### src/rtl/agc_alu_pkg.sv
// Shared types and constants for the AGC ALU sequencer: word widths,
// ones-complement zero encodings, opcode and FSM state enums.
package agc_alu_pkg;

  localparam int unsigned WORD_W  = 15;
  localparam int unsigned DWORD_W = 30;

  localparam logic [WORD_W-1:0] POS_ZERO = 15'h0000;
  localparam logic [WORD_W-1:0] NEG_ZERO = 15'h7FFF;

  typedef enum logic [1:0] {OP_ADD, OP_SUB, OP_MULT, OP_DIV} alu_op_t;

  typedef enum logic [1:0] {IDLE, WAIT, DONE} state_t;

  // Ones-complement has two zeros; either one makes a divisor illegal.
  function automatic logic is_zero(input logic [WORD_W-1:0] w);
    return (w == POS_ZERO) || (w == NEG_ZERO);
  endfunction

endpackage

### src/rtl/agc_alu_seq_if.sv
// Request/response handshake bundle between a requester (master) and
// the ALU sequencer (slave).
interface agc_alu_seq_if;
  import agc_alu_pkg::*;

  logic                 req_valid;
  logic                 req_ready;
  alu_op_t              req_op;
  logic [DWORD_W-1:0]   req_a;
  logic [WORD_W-1:0]    req_b;
  logic                 resp_valid;
  logic                 resp_ready;
  logic [WORD_W-1:0]    resp_hi;
  logic [WORD_W-1:0]    resp_lo;
  logic                 resp_ovf;
  logic                 resp_uflow;
  logic                 resp_dz;

  modport master (
    output req_valid, req_op, req_a, req_b, resp_ready,
    input  req_ready, resp_valid, resp_hi, resp_lo, resp_ovf, resp_uflow, resp_dz
  );

  modport slave (
    input  req_valid, req_op, req_a, req_b, resp_ready,
    output req_ready, resp_valid, resp_hi, resp_lo, resp_ovf, resp_uflow, resp_dz
  );

endinterface

### src/rtl/agc_alu_lat_cnt.sv
// Loadable down-counter with a zero flag; times the settle interval of the
// attached arithmetic unit.
module agc_alu_lat_cnt #(
  parameter int unsigned Width = 3
) (
  input  logic             clk,
  input  logic             rst_n,
  input  logic             load,
  input  logic [Width-1:0] load_val,
  input  logic             dec,
  output logic             zero
);

  logic [Width-1:0] cnt_q, cnt_d;

  always_comb begin
    cnt_d = cnt_q;
    if (load) begin
      cnt_d = load_val;
    end else if (dec && (cnt_q != '0)) begin
      cnt_d = cnt_q - 1'b1;
    end
  end

  always_ff @(posedge clk) begin
    if (!rst_n) begin
      cnt_q <= '0;
    end else begin
      cnt_q <= cnt_d;
    end
  end

  assign zero = (cnt_q == '0);

endmodule

### src/rtl/agc_alu_seq.sv
// Multi-cycle sequencer for the ones-complement add/sub, multiply and divide
// units. Optional macro AGC_ALU_ZERO_NORM_EN folds ADD/SUB -0 results to +0.
module agc_alu_seq
  import agc_alu_pkg::*;
#(
  parameter int unsigned ADD_LAT = 1,
  parameter int unsigned MUL_LAT = 2,
  parameter int unsigned DIV_LAT = 3
) (
  input  logic               clk,
  input  logic               rst_n,
  agc_alu_seq_if.slave       bus,
  output logic [WORD_W-1:0]  as_x,
  output logic [WORD_W-1:0]  as_y,
  output logic               as_sub,
  input  logic [WORD_W-1:0]  as_sum,
  output logic [WORD_W-1:0]  mu_x,
  output logic [WORD_W-1:0]  mu_y,
  input  logic [DWORD_W-1:0] mu_prod,
  input  logic               mu_uflow,
  output logic [DWORD_W-1:0] dv_numer,
  output logic [WORD_W-1:0]  dv_denom,
  input  logic [WORD_W-1:0]  dv_quot,
  input  logic [WORD_W-1:0]  dv_remain,
  input  logic               dv_uflow
);

  localparam int unsigned MaxAm  = (ADD_LAT > MUL_LAT) ? ADD_LAT : MUL_LAT;
  localparam int unsigned MaxLat = (MaxAm > DIV_LAT) ? MaxAm : DIV_LAT;
  localparam int unsigned CntW   = $clog2(MaxLat) + 1;

  localparam logic [CntW-1:0] AddCnt = CntW'(ADD_LAT - 1);
  localparam logic [CntW-1:0] MulCnt = CntW'(MUL_LAT - 1);
  localparam logic [CntW-1:0] DivCnt = CntW'(DIV_LAT - 1);

  state_t              state_q, state_d;
  alu_op_t             op_q, op_d;
  logic [DWORD_W-1:0]  a_q, a_d;
  logic [WORD_W-1:0]   b_q, b_d;
  logic [WORD_W-1:0]   hi_q, hi_d, lo_q, lo_d;
  logic                ovf_q, ovf_d, uflow_q, uflow_d, dz_q, dz_d;

  logic                cnt_load, cnt_dec, cnt_zero;
  logic [CntW-1:0]     cnt_val;

  logic [WORD_W-1:0]   y_eff, sum_word;
  logic                add_ovf;
  logic [WORD_W-1:0]   cap_hi, cap_lo;
  logic                cap_ovf, cap_uflow;

  agc_alu_lat_cnt #(
    .Width (CntW)
  ) u_lat_cnt (
    .clk      (clk),
    .rst_n    (rst_n),
    .load     (cnt_load),
    .load_val (cnt_val),
    .dec      (cnt_dec),
    .zero     (cnt_zero)
  );

  assign y_eff   = (op_q == OP_SUB) ? ~b_q : b_q;
  assign add_ovf = (a_q[WORD_W-1] == y_eff[WORD_W-1]) && (as_sum[WORD_W-1] != a_q[WORD_W-1]);

`ifdef AGC_ALU_ZERO_NORM_EN
  assign sum_word = (as_sum == NEG_ZERO) ? POS_ZERO : as_sum;
`else
  assign sum_word = as_sum;
`endif

  // Unit outputs selected by the latched op; only sampled on the final WAIT edge.
  always_comb begin
    cap_hi    = POS_ZERO;
    cap_lo    = POS_ZERO;
    cap_ovf   = 1'b0;
    cap_uflow = 1'b0;
    unique case (op_q)
      OP_ADD, OP_SUB: begin
        cap_hi  = sum_word;
        cap_ovf = add_ovf;
      end
      OP_MULT: begin
        cap_hi    = mu_prod[DWORD_W-1:WORD_W];
        cap_lo    = mu_prod[WORD_W-1:0];
        cap_uflow = mu_uflow;
      end
      OP_DIV: begin
        cap_hi    = dv_quot;
        cap_lo    = dv_remain;
        cap_uflow = dv_uflow;
      end
    endcase
  end

  always_comb begin
    state_d  = state_q;
    op_d     = op_q;
    a_d      = a_q;
    b_d      = b_q;
    hi_d     = hi_q;
    lo_d     = lo_q;
    ovf_d    = ovf_q;
    uflow_d  = uflow_q;
    dz_d     = dz_q;
    cnt_load = 1'b0;
    cnt_val  = '0;
    cnt_dec  = 1'b0;
    unique case (state_q)
      IDLE: begin
        if (bus.req_valid) begin
          op_d = bus.req_op;
          a_d  = bus.req_a;
          b_d  = bus.req_b;
          if ((bus.req_op == OP_DIV) && is_zero(bus.req_b)) begin
            state_d = DONE;
            hi_d    = POS_ZERO;
            lo_d    = POS_ZERO;
            ovf_d   = 1'b0;
            uflow_d = 1'b0;
            dz_d    = 1'b1;
          end else begin
            state_d  = WAIT;
            cnt_load = 1'b1;
            unique case (bus.req_op)
              OP_MULT: cnt_val = MulCnt;
              OP_DIV:  cnt_val = DivCnt;
              default: cnt_val = AddCnt;
            endcase
          end
        end
      end
      WAIT: begin
        if (cnt_zero) begin
          state_d = DONE;
          hi_d    = cap_hi;
          lo_d    = cap_lo;
          ovf_d   = cap_ovf;
          uflow_d = cap_uflow;
          dz_d    = 1'b0;
        end else begin
          cnt_dec = 1'b1;
        end
      end
      DONE: begin
        if (bus.resp_ready) begin
          state_d = IDLE;
        end
      end
      default: state_d = IDLE;
    endcase
  end

  always_ff @(posedge clk) begin
    if (!rst_n) begin
      state_q <= IDLE;
      op_q    <= OP_ADD;
      a_q     <= '0;
      b_q     <= '0;
      hi_q    <= '0;
      lo_q    <= '0;
      ovf_q   <= 1'b0;
      uflow_q <= 1'b0;
      dz_q    <= 1'b0;
    end else begin
      state_q <= state_d;
      op_q    <= op_d;
      a_q     <= a_d;
      b_q     <= b_d;
      hi_q    <= hi_d;
      lo_q    <= lo_d;
      ovf_q   <= ovf_d;
      uflow_q <= uflow_d;
      dz_q    <= dz_d;
    end
  end

  assign as_x     = a_q[WORD_W-1:0];
  assign as_y     = b_q;
  assign as_sub   = (op_q == OP_SUB);
  assign mu_x     = a_q[WORD_W-1:0];
  assign mu_y     = b_q;
  assign dv_numer = a_q;
  assign dv_denom = b_q;

  assign bus.req_ready  = (state_q == IDLE);
  assign bus.resp_valid = (state_q == DONE);
  assign bus.resp_hi    = hi_q;
  assign bus.resp_lo    = lo_q;
  assign bus.resp_ovf   = ovf_q;
  assign bus.resp_uflow = uflow_q;
  assign bus.resp_dz    = dz_q;

endmodule

### src/flat_wrapper.sv
// flat-port wrapper written by rule: the top's interface ports become plain ports
module agc_alu_seq_flat import agc_alu_pkg::*;
#(
  parameter int unsigned ADD_LAT = 1,
  parameter int unsigned MUL_LAT = 2,
  parameter int unsigned DIV_LAT = 3
)
  (clk, rst_n, as_x, as_y, as_sub, as_sum, mu_x, mu_y, mu_prod, mu_uflow, dv_numer, dv_denom, dv_quot, dv_remain, dv_uflow, bus_req_valid, bus_req_op, bus_req_a, bus_req_b, bus_resp_ready, bus_req_ready, bus_resp_valid, bus_resp_hi, bus_resp_lo, bus_resp_ovf, bus_resp_uflow, bus_resp_dz);
  agc_alu_seq_if bus_i ();
  input  logic clk;
  input  logic rst_n;
  output logic [WORD_W-1:0] as_x;
  output logic [WORD_W-1:0] as_y;
  output logic as_sub;
  input  logic [WORD_W-1:0] as_sum;
  output logic [WORD_W-1:0] mu_x;
  output logic [WORD_W-1:0] mu_y;
  input  logic [DWORD_W-1:0] mu_prod;
  input  logic mu_uflow;
  output logic [DWORD_W-1:0] dv_numer;
  output logic [WORD_W-1:0] dv_denom;
  input  logic [WORD_W-1:0] dv_quot;
  input  logic [WORD_W-1:0] dv_remain;
  input  logic dv_uflow;
  input wire logic [$bits(bus_i.req_valid)-1:0] bus_req_valid;
  input wire logic [$bits(bus_i.req_op)-1:0] bus_req_op;
  input wire logic [$bits(bus_i.req_a)-1:0] bus_req_a;
  input wire logic [$bits(bus_i.req_b)-1:0] bus_req_b;
  input wire logic [$bits(bus_i.resp_ready)-1:0] bus_resp_ready;
  output wire logic [$bits(bus_i.req_ready)-1:0] bus_req_ready;
  output wire logic [$bits(bus_i.resp_valid)-1:0] bus_resp_valid;
  output wire logic [$bits(bus_i.resp_hi)-1:0] bus_resp_hi;
  output wire logic [$bits(bus_i.resp_lo)-1:0] bus_resp_lo;
  output wire logic [$bits(bus_i.resp_ovf)-1:0] bus_resp_ovf;
  output wire logic [$bits(bus_i.resp_uflow)-1:0] bus_resp_uflow;
  output wire logic [$bits(bus_i.resp_dz)-1:0] bus_resp_dz;
  assign bus_i.req_valid = bus_req_valid;
  assign bus_i.req_op = bus_req_op;
  assign bus_i.req_a = bus_req_a;
  assign bus_i.req_b = bus_req_b;
  assign bus_i.resp_ready = bus_resp_ready;
  assign bus_req_ready = bus_i.req_ready;
  assign bus_resp_valid = bus_i.resp_valid;
  assign bus_resp_hi = bus_i.resp_hi;
  assign bus_resp_lo = bus_i.resp_lo;
  assign bus_resp_ovf = bus_i.resp_ovf;
  assign bus_resp_uflow = bus_i.resp_uflow;
  assign bus_resp_dz = bus_i.resp_dz;
  agc_alu_seq #(.ADD_LAT(ADD_LAT), .MUL_LAT(MUL_LAT), .DIV_LAT(DIV_LAT)) u_core (.clk(clk), .rst_n(rst_n), .bus(bus_i), .as_x(as_x), .as_y(as_y), .as_sub(as_sub), .as_sum(as_sum), .mu_x(mu_x), .mu_y(mu_y), .mu_prod(mu_prod), .mu_uflow(mu_uflow), .dv_numer(dv_numer), .dv_denom(dv_denom), .dv_quot(dv_quot), .dv_remain(dv_remain), .dv_uflow(dv_uflow));
endmodule
### config.mk
export PLATFORM = asap7
export DESIGN_NAME = agc_alu_seq_flat
export DESIGN_NICKNAME = d
export VERILOG_FILES = /design/src/rtl/agc_alu_pkg.sv /design/src/rtl/agc_alu_seq_if.sv /design/src/rtl/agc_alu_lat_cnt.sv /design/src/rtl/agc_alu_seq.sv /design/src/flat_wrapper.sv
export SDC_FILE = /design/constraint.sdc
export NUM_CORES = 1
export LEC_CHECK = 0
export BUFFER_PORTS_ARGS = -buffer_cell BUFx2_ASAP7_75t_R
export CAP_MARGIN = 20
export CORE_MARGIN = 2.5
export CORE_UTILIZATION = 40
export CORNER = WC
export CTS_CLUSTER_SIZE = 8
export DETAILED_ROUTE_END_ITERATION = 12
export GPL_TIMING_DRIVEN = 1
export PLACE_DENSITY = 0.66
export SKIP_CTS_REPAIR_TIMING = 1
export SYNTH_ARGS = -nofsm -noshare
export SYNTH_HDL_FRONTEND = slang
export SYNTH_SLANG_ARGS = --single-unit
### constraint.sdc
# times in ps, capacitances in fF
create_clock -name clk -period 653 [get_ports clk]
set_input_delay 65.3 -clock clk [delete_from_list [all_inputs] [get_ports clk]]
set_output_delay 65.3 -clock clk [all_outputs]
set_load 2 [all_outputs]
==> key figures, run 1 <==
Setup path
  • Reg2Reg Capture Point: u_core.bus.resp_hi[7]
  • Worst reg-to-reg path cell count: 5
  • Required time of the critical path: 724 ps
  • Critical Path End Type: flop
  • Crit path largest cell delay: 137 ps
  • Startpoint Class: flop
  • Slowest cell on crit path: NAND2x2
  • Critical Path Fanout Max: 34
  • Critical path class: reg2reg
  • Worst EP arrival: 580 ps
  • WP buf/inv: 1
  • Critical R2R Launch: u_core.state_q[0]
  • R2R Setup Slk: 143 ps
  • Crit path max-delay family: simple AND/OR/NAND/NOR gates
  • CP Cell Sequence: INVx1 -> AO21x1 -> AND2x2 -> NAND2x2 -> AO21x2
  • Critical Path Stages: 5

Synth
  • Synth warn: 1
  • Synthesized cell area: 72.0 um^2
  • Syn nets: 781
  • Seq/Total Area, Yosys: 34.4%
  • Synth Register Bits: 85
  • Post-synth cell types: 28
  • Synth cell count leaders: BUFx2 (142), AND2x2 (88), INVx1 (88)
  • Leading area contributor after synthesis: DFFHQNx1
  • Primary FF master, synth: DFFHQNx1
  • Mean Syn Cell Area: 0.110 um^2
  • Most common cell in the netlist: BUFx2
  • Mapped Cells: 653
  • Synth top area share: 34.4%
  • Largest cells by area after synthesis: DFFHQNx1 (34%), BUFx2 (14%), AND2x2 (11%)
  • FFs w/ async S/R, synth: 0%

CTS
  • Max clock buf depth: 2
  • CTS tree: done
  • H-tree Lvls: 3
  • Latest clock arrival within the worst-skew pair: 92 ps
  • TritonCTS Buffers: 9
  • Root Buffer: BUFx4
  • Sink Count: 85
  • Worst-path clk slew: 37 ps

Global route
  • Largest net degree at the start of global routing: 48
  • Remaining global-route overflow: 0
  • Gr usage total: 7.29%
  • Global-route wire length before repair: 3090 um
  • Vias in the first global route: 5575

Place
  • PortBufs: 268
  • GP Congestion: 0.540
  • Hpwl dp: 1760 um
  • Post-place instance area: 83.6 um^2

Pwr
  • Tot Pwr: 0.314 mW
  • PwrDens: 3710 mW/mm^2
  • VDD IR-drop max: 0.000977 V
  • Leakage: 1130 nW

Die
  • Die width: 18.4 um
  • Top Ports: 269
  • Core area: 173 um^2
  • DIE HEIGHT: 18.4 um
  • Std cell rows: 48
  • Starting Density: 41.7%
  • Die area: 339 um^2

Min path
  • Hold Crit Start: bus_resp_ready
  • Hold EP: u_core.state_q[1]
  • Hold depth: 3
  • Hold Crit Class: in2reg

Drt
  • WL/cell: 2.42 um
  • 1st-pass router iterations: 2
  • Via-to-Cell Ratio: 6.38
  • DRT antenna net count: 0
  • Vias: 5658
  • Total wire length: 2150 um
  • 1st-iter DRT viols: 167
  • # DRC: 0

Timing
  • Final min period: 510 ps
  • Fmax: 1960 MHz
  • Clk_skew: 6.49 ps
  • Worst slew pin tran: 241 ps
  • Tcrit/Tclk final: 78.1%
  • Max-slew violations: 0
  • Relative slew slack: 24.7%
  • Setup TNS: 0 ps
  • RSZ-0062 raised after global routing: false
  • Final hold vios: 0
  • Setup-failing EPs final: 0

Layout
  • Final nets: 917
  • Layout area overhead: 17.8%
  • Filler cell count in the final layout: 926
  • Share of cells above drive strength 1: 58.4%
  • Area occupied by multi-input gates: 32.1 um^2
  • Ant diodes: 0
  • Cell area after layout: 84.8 um^2
  • Storage element area: 24.8 um^2

Status
  • Status: finished, final reports clean

Flow run
  • Max capacitance violation total: 0
## registers in the layout, indices dropped and copies added (netlist names)
name                    cells
u_core.dv_numer            30
u_core.as_y                15
u_core.bus.resp_hi         15
u_core.bus.resp_lo         15
u_core.u_lat_cnt.cnt_q      3
u_core.op_q                 2
u_core.state_q              2
u_core.bus.resp_dz          1
u_core.bus.resp_ovf         1
u_core.bus.resp_uflow       1
## per-stage QoR
stage               hold slack, ps  std cells  util, %  worst slack [ps]
finish                        6.25        887     49.1               143
global route                 0.613        887     49.1               123
CTS                           2.23        887     49.1               144
detailed placement            92.6        874     48.3               103
global placement              90.6        874     48.3               108
floorplan                     82.8        653        -               252
## cells in the final DEF (no fill, tap or decap)
cell type / n
BUFx2: 272
AND2x2: 88
INVx1: 87
DFFHQNx1: 85
AO21x1: 51
NAND2x1: 49
OA211x2: 48
AND4x1: 36
AO21x2: 31
BUFx4: 9
OR3x1: 5
OR4x1: 3
AND3x1: 3
NOR2x1: 2
OAI21x1: 2
XNOR2x2: 2
INVx3: 2
BUFx3: 2
INVx2: 1
NAND3x1: 1
OR4x2: 1
AO32x2: 1
OR2x2: 1
NAND2x2: 1
AO32x1: 1
AO22x1: 1
AOI221x1: 1
AOI21x1: 1
AND4x2: 1
AND5x1: 1
BUFx4f: 1
BUFx5: 1
## final cells by class
class | count | share of cell area (%)
multi-input combinational | 331 | 37.8
sequential | 85 | 29.2
timing repair buffer | 274 | 23.6
inverter | 88 | 4.56
tap | 96 | 3.30
clock buffer | 11 | 1.31
clock inverter | 2 | 0.172
## worst max-delay path by stage
stage,from,endpoint,slack (ps)
floorplan,u_core.state_q[0],u_core.bus.resp_lo[1],252
global placement,bus_req_b[14],u_core.bus.resp_hi[0],108
detailed placement,bus_req_b[14],u_core.bus.resp_hi[3],103
CTS,u_core.state_q[0],u_core.bus.resp_hi[7],144
global route,u_core.state_q[0],u_core.bus.resp_hi[7],123
finish,u_core.state_q[0],u_core.bus.resp_hi[7],143
## power by group
| part | internal, mW | switching, mW | total, mW | leakage [nW] |
|---|---|---|---|---|
| Clock | 0.0238 | 0.0379 | 0.0618 | 19.8 |
| Sequential | 0.135 | 0.00700 | 0.142 | 229 |
| Combinational | 0.0532 | 0.0565 | 0.111 | 882 |
## worst reg2reg max path: stages, from the launching register on
cell	delay, ps
DFFHQNx1	117
INVx1	48
AO21x1	41
AND2x2	82
NAND2x2	140
AO21x2	63
## layer usage
metal | track usage, % | vias up | wire length (um)
M1 | - | 2280 | -
M2 | 13.7 | 2814 | 744
M3 | 11.2 | 428 | 765
M4 | 7.40 | 136 | 425
M5 | 4.53 | 0 | 211
M6 | 0 | 0 | 0
M7 | 0 | - | 0
## kinds of logic (layout without fill, tap and decap cells)
family	Yosys count	in the layout	share of synthesized area, %
DFF	85	85	34.4
xor gates and xnor gates	2	2	0.445
and+or+nand+nor	192	192	24.4
AOI/OAI and AO/OA	137	137	19.7
buffers and inverters	237	375	21.1
(Power assumes the default switching activity.)
==> run 2: changes to the inputs <==
PLACE_DENSITY = 0.69   (was 0.66)
clock period = 460 ps   (was 653 ps; I/O delays follow)
==> key figures, run 2 (synthesis gave the netlist of run 1 again) <==
Status
  • Status: finished, final reports clean

Layout
  • Layout area overhead: 24.8%
  • Filler cell count in the final layout: 957
  • Cell area after layout: 89.9 um^2
  • Storage element area: 24.8 um^2
  • Final nets: 979
  • Area occupied by multi-input gates: 32.1 um^2
  • Most common cell after layout, fill and taps aside: BUFx2
  • Ant diodes: 0
  • Commonest non-fill, non-tap cells in the layout: BUFx2 (327), AND2x2 (88), INVx1 (87)
  • Share of cells above drive strength 1: 61.5%
  • Max reg flops: 30

Setup path
  • Critical Path Fanout Max: 15
  • Crit path largest cell delay: 101 ps
  • Critical Path End Type: flop
  • Worst reg-to-reg path cell count: 6
  • Worst EP arrival: 497 ps
  • Crit path max-delay family: simple AND/OR/NAND/NOR gates
  • Critical path class: reg2reg
  • Slowest cell on crit path: DFFHQNx1
  • Startpoint Class: flop
  • Critical Path Stages: 6
  • CP Cell Sequence: AND3x1 -> AO21x1 -> AND2x2 -> BUFx2 -> AND4x1 -> AO21x2
  • WP buf/inv: 1
  • Required time of the critical path: 534 ps

CTS
  • Root Buffer: BUFx4
  • Worst-path clk slew: 38 ps
  • TritonCTS Buffers: 9
  • Latest clock arrival within the worst-skew pair: 93 ps
  • Max clock buf depth: 2
  • CTS tree: done
  • Sink Count: 85
  • H-tree Lvls: 3

Pwr
  • VDD IR-drop max: 0.00139 V
  • NetSw: 0.147 mW
  • Power share of the clock group: 20.7%
  • P_int: 0.317 mW
  • PwrDens: 5180 mW/mm^2
  • Reg power frac: 43.2%
  • Comb pwr share: 36.1%
  • Sw Share: 31.6%
  • Leakage: 1210 nW

Place
  • GP Congestion: 0.554
  • PortBufs: 268
  • Post-place instance area: 84.9 um^2
  • Hpwl dp: 1720 um

Timing
  • Tcrit/Tclk final: 92.1%
  • Fmax: 2360 MHz
  • Clk_skew: 6.03 ps
  • Final hold vios: 0
  • Setup TNS: 0 ps
  • Relative slew slack: 18.1%
  • Setup-failing EPs final: 0
  • Final min period: 424 ps
  • Max-slew violations: 0
  • RSZ-0062 raised after global routing: false
  • Worst slew pin tran: 262 ps

Flow run
  • Max capacitance violation total: 0

Min path
  • Hold depth: 4
  • Hold Crit Class: in2reg

Die
  • Die area: 339 um^2
  • Top Ports: 269
  • DIE HEIGHT: 18.4 um
  • Core area: 173 um^2
  • Std cell rows: 48
  • Die width: 18.4 um
  • Starting Density: 41.7%

Global route
  • Largest net degree at the start of global routing: 85
  • Vias in the first global route: 5292
  • Gr usage total: 7.22%
  • Remaining global-route overflow: 0
  • Global-route wire length before repair: 3050 um

Drt
  • Vias: 5911
  • 1st-pass router iterations: 4
  • # DRC: 0
  • WL/cell: 2.27 um
  • DRT antenna net count: 0
  • Total wire length: 2160 um
  • 1st-iter DRT viols: 159
  • Via-to-Cell Ratio: 6.22
## run 2: final cells by class
type | count | share of cell area (%)
sequential | 85 | 27.6
clock inverter | 1 | 0.0811
multi-input combinational | 331 | 35.7
clock buffer | 13 | 1.54
timing repair buffer | 336 | 27.7
inverter | 88 | 4.30
tap | 96 | 3.11
## run 2: final timing paths
check | start | end | slack, ps
max | u_core.u_lat_cnt.cnt_q[1] | u_core.bus.resp_lo[8] | 36
min reg2reg | u_core.bus.resp_dz | u_core.bus.resp_dz | 91
min | bus_resp_ready | u_core.state_q[1] | 12
max reg2reg | u_core.u_lat_cnt.cnt_q[1] | u_core.bus.resp_lo[8] | 36
## run 2: power by group through the flow
stage | Combinational (mW) | Clock (mW) | Sequential [mW]
finish | 0.168 | 0.0962 | 0.201
global route | 0.178 | 0.103 | 0.202
CTS | 0.164 | 0.0976 | 0.201
detailed placement | 0.163 | 0 | 0.208
global placement | 0.163 | 0 | 0.208
floorplan | 0.134 | 0 | 0.206
## run 2: worst register-to-register path, stage by stage (launching register included)
cell      delay (ps)
DFFHQNx1         101
AND3x1            55
AO21x1            34
AND2x2            66
BUFx2             68
AND4x1            54
AO21x2            27
## run 2: routing by layer
layer,global-route usage [%],up-vias,routed length [um]
M1,-,2405,-
M2,14.5,2907,777
M3,10.8,456,802
M4,6.92,139,402
M5,4.24,4,176
M6,0,0,0
M7,0,-,0
## run 2: through the flow
step	std cells	util [%]	setup WS, ps	power [mW]	hold WS, ps
4_1_cts	902	50.0	39.0	0.462	-16.5
5_1_grt	950	52.0	18.1	0.483	6.97
2_1_floorplan	653	-	59.0	0.340	63.5
3_3_place_gp	888	49.1	40.4	0.371	89.3
3_5_place_dp	888	49.1	37.8	0.371	88.9
6_report	950	52.0	36.4	0.465	12.2
==> run 3: changes to the inputs <==
PLACE_DENSITY = 0.66   (was 0.69)
clock period = 420 ps   (was 460 ps; I/O delays follow)
==> key figures, run 3 (synthesis gave the netlist of run 1 again) <==
Drt
  • WL/cell: 2.29 um
  • 1st-iter DRT viols: 151
  • # DRC: 0
  • Via-to-Cell Ratio: 6.21
  • Vias: 5944
  • Total wire length: 2200 um
  • DRT antenna net count: 0
  • 1st-pass router iterations: 4

Setup path
  • Critical path class: reg2reg
  • Startpoint Class: flop
  • Worst reg-to-reg path cell count: 7
  • Required time of the critical path: 510 ps
  • Critical Path Fanout Max: 20
  • Worst EP arrival: 495 ps
  • Slowest cell on crit path: DFFHQNx2
  • Critical Path End Type: flop
  • Crit path largest cell delay: 112 ps
  • CP Cell Sequence: BUFx2 -> BUFx2 -> AND2x2 -> AO21x1 -> AO21x1 -> AND4x1 -> AO21x2

Timing
  • Clk_skew: 6.28 ps
  • RSZ-0062 raised after global routing: false
  • Fmax: 2470 MHz
  • Final hold vios: 0
  • Worst slew pin tran: 168 ps
  • Setup-failing EPs final: 0
  • Relative slew slack: 47.4%
  • Hold Slack: 9.48 ps
  • Max-slew violations: 0
  • Tcrit/Tclk final: 96.5%
  • Final min period: 405 ps

Min path
  • Hold Crit Class: in2reg
  • Hold depth: 4

CTS
  • Sink Count: 85
  • Worst-path clk slew: 38 ps
  • H-tree Lvls: 3
  • Root Buffer: BUFx4
  • Max clock buf depth: 2
  • CTS tree: done
  • Latest clock arrival within the worst-skew pair: 93 ps
  • TritonCTS Buffers: 9

Die
  • Top Ports: 269
  • Die area: 339 um^2
  • Die width: 18.4 um
  • DIE HEIGHT: 18.4 um
  • Core area: 173 um^2
  • Starting Density: 41.7%
  • Std cell rows: 48

Pwr
  • PwrDens: 5720 mW/mm^2
  • Leakage: 1220 nW
  • Tot Pwr: 0.517 mW
  • VDD IR-drop max: 0.00138 V

Layout
  • Commonest non-fill, non-tap cells in the layout: BUFx2 (331), AND2x2 (88), INVx1 (87)
  • Max reg flops: 30
  • Final design utilization: 52.3%
  • Share of cells above drive strength 1: 61.9%
  • Most common cell after layout, fill and taps aside: BUFx2
  • Ant diodes: 0
  • Layout area overhead: 25.7%
  • Final nets: 984

Place
  • Hpwl dp: 1770 um
  • PortBufs: 268
  • GP Congestion: 0.551

Status
  • Status: finished, final reports clean

Global route
  • Gr usage total: 7.38%
  • Remaining global-route overflow: 0
  • Vias in the first global route: 5663
  • Largest net degree at the start of global routing: 85
  • Global-route wire length before repair: 3150 um

Flow run
  • Max capacitance violation total: 0
## run 3: critical path, delay by kind of cell (launching register included)
family | cells | cell delay [ps]
AO/OA/AOI/OAI | 3 | 104
AND/OR/NAND/NOR | 2 | 76
buffers and inverters | 2 | 106
flip-flops | 1 | 112
## run 3: area by class of cell
cell class	count	area, um^2
fill	923	82.4
multi-input combinational	331	32.1
timing repair buffer	341	25.4
sequential	85	24.8
inverter	88	3.86
tap	96	2.80
clock buffer	13	1.39
clock inverter	3	0.219
## run 3: worst paths after layout
path,end,slack [ps],start
setup / recovery,u_core.bus.resp_hi[7],15,u_core.op_q[0]
hold / removal,u_core.state_q[1],9,bus_resp_ready
setup reg to reg,u_core.bus.resp_hi[7],15,u_core.op_q[0]
hold reg to reg,u_core.bus.resp_dz,89,u_core.bus.resp_dz
## run 3: where the power goes
group / internal (mW) / switching [mW]
Combinational: 0.0936 / 0.0922
Clock: 0.0473 / 0.0637
Sequential: 0.209 / 0.00998
Total: 0.350 / 0.166
## run 3: per-layer routing
layer	routed length, um	share of wire, %	track usage [%]	vias up
M4	380	17	7.02	132
M3	840	38	12.0	410
M1	-	-	-	2417
M2	793	36	13.9	2983
M5	180	8.2	4.06	2
M7	0	0	0	-
M6	0	0	0	0
## run 3: through the flow
step                setup WS [ps]  TNS [ps]  area, um^2  cells
finish                       14.6         0        90.5    957
global route                 1.33         0        90.5    957
CTS                         -7.21     -7.21        86.9    908
detailed placement         -0.434    -0.434        85.3    892
global placement             5.02         0        85.3    892
floorplan                    19.0         0        72.0    653
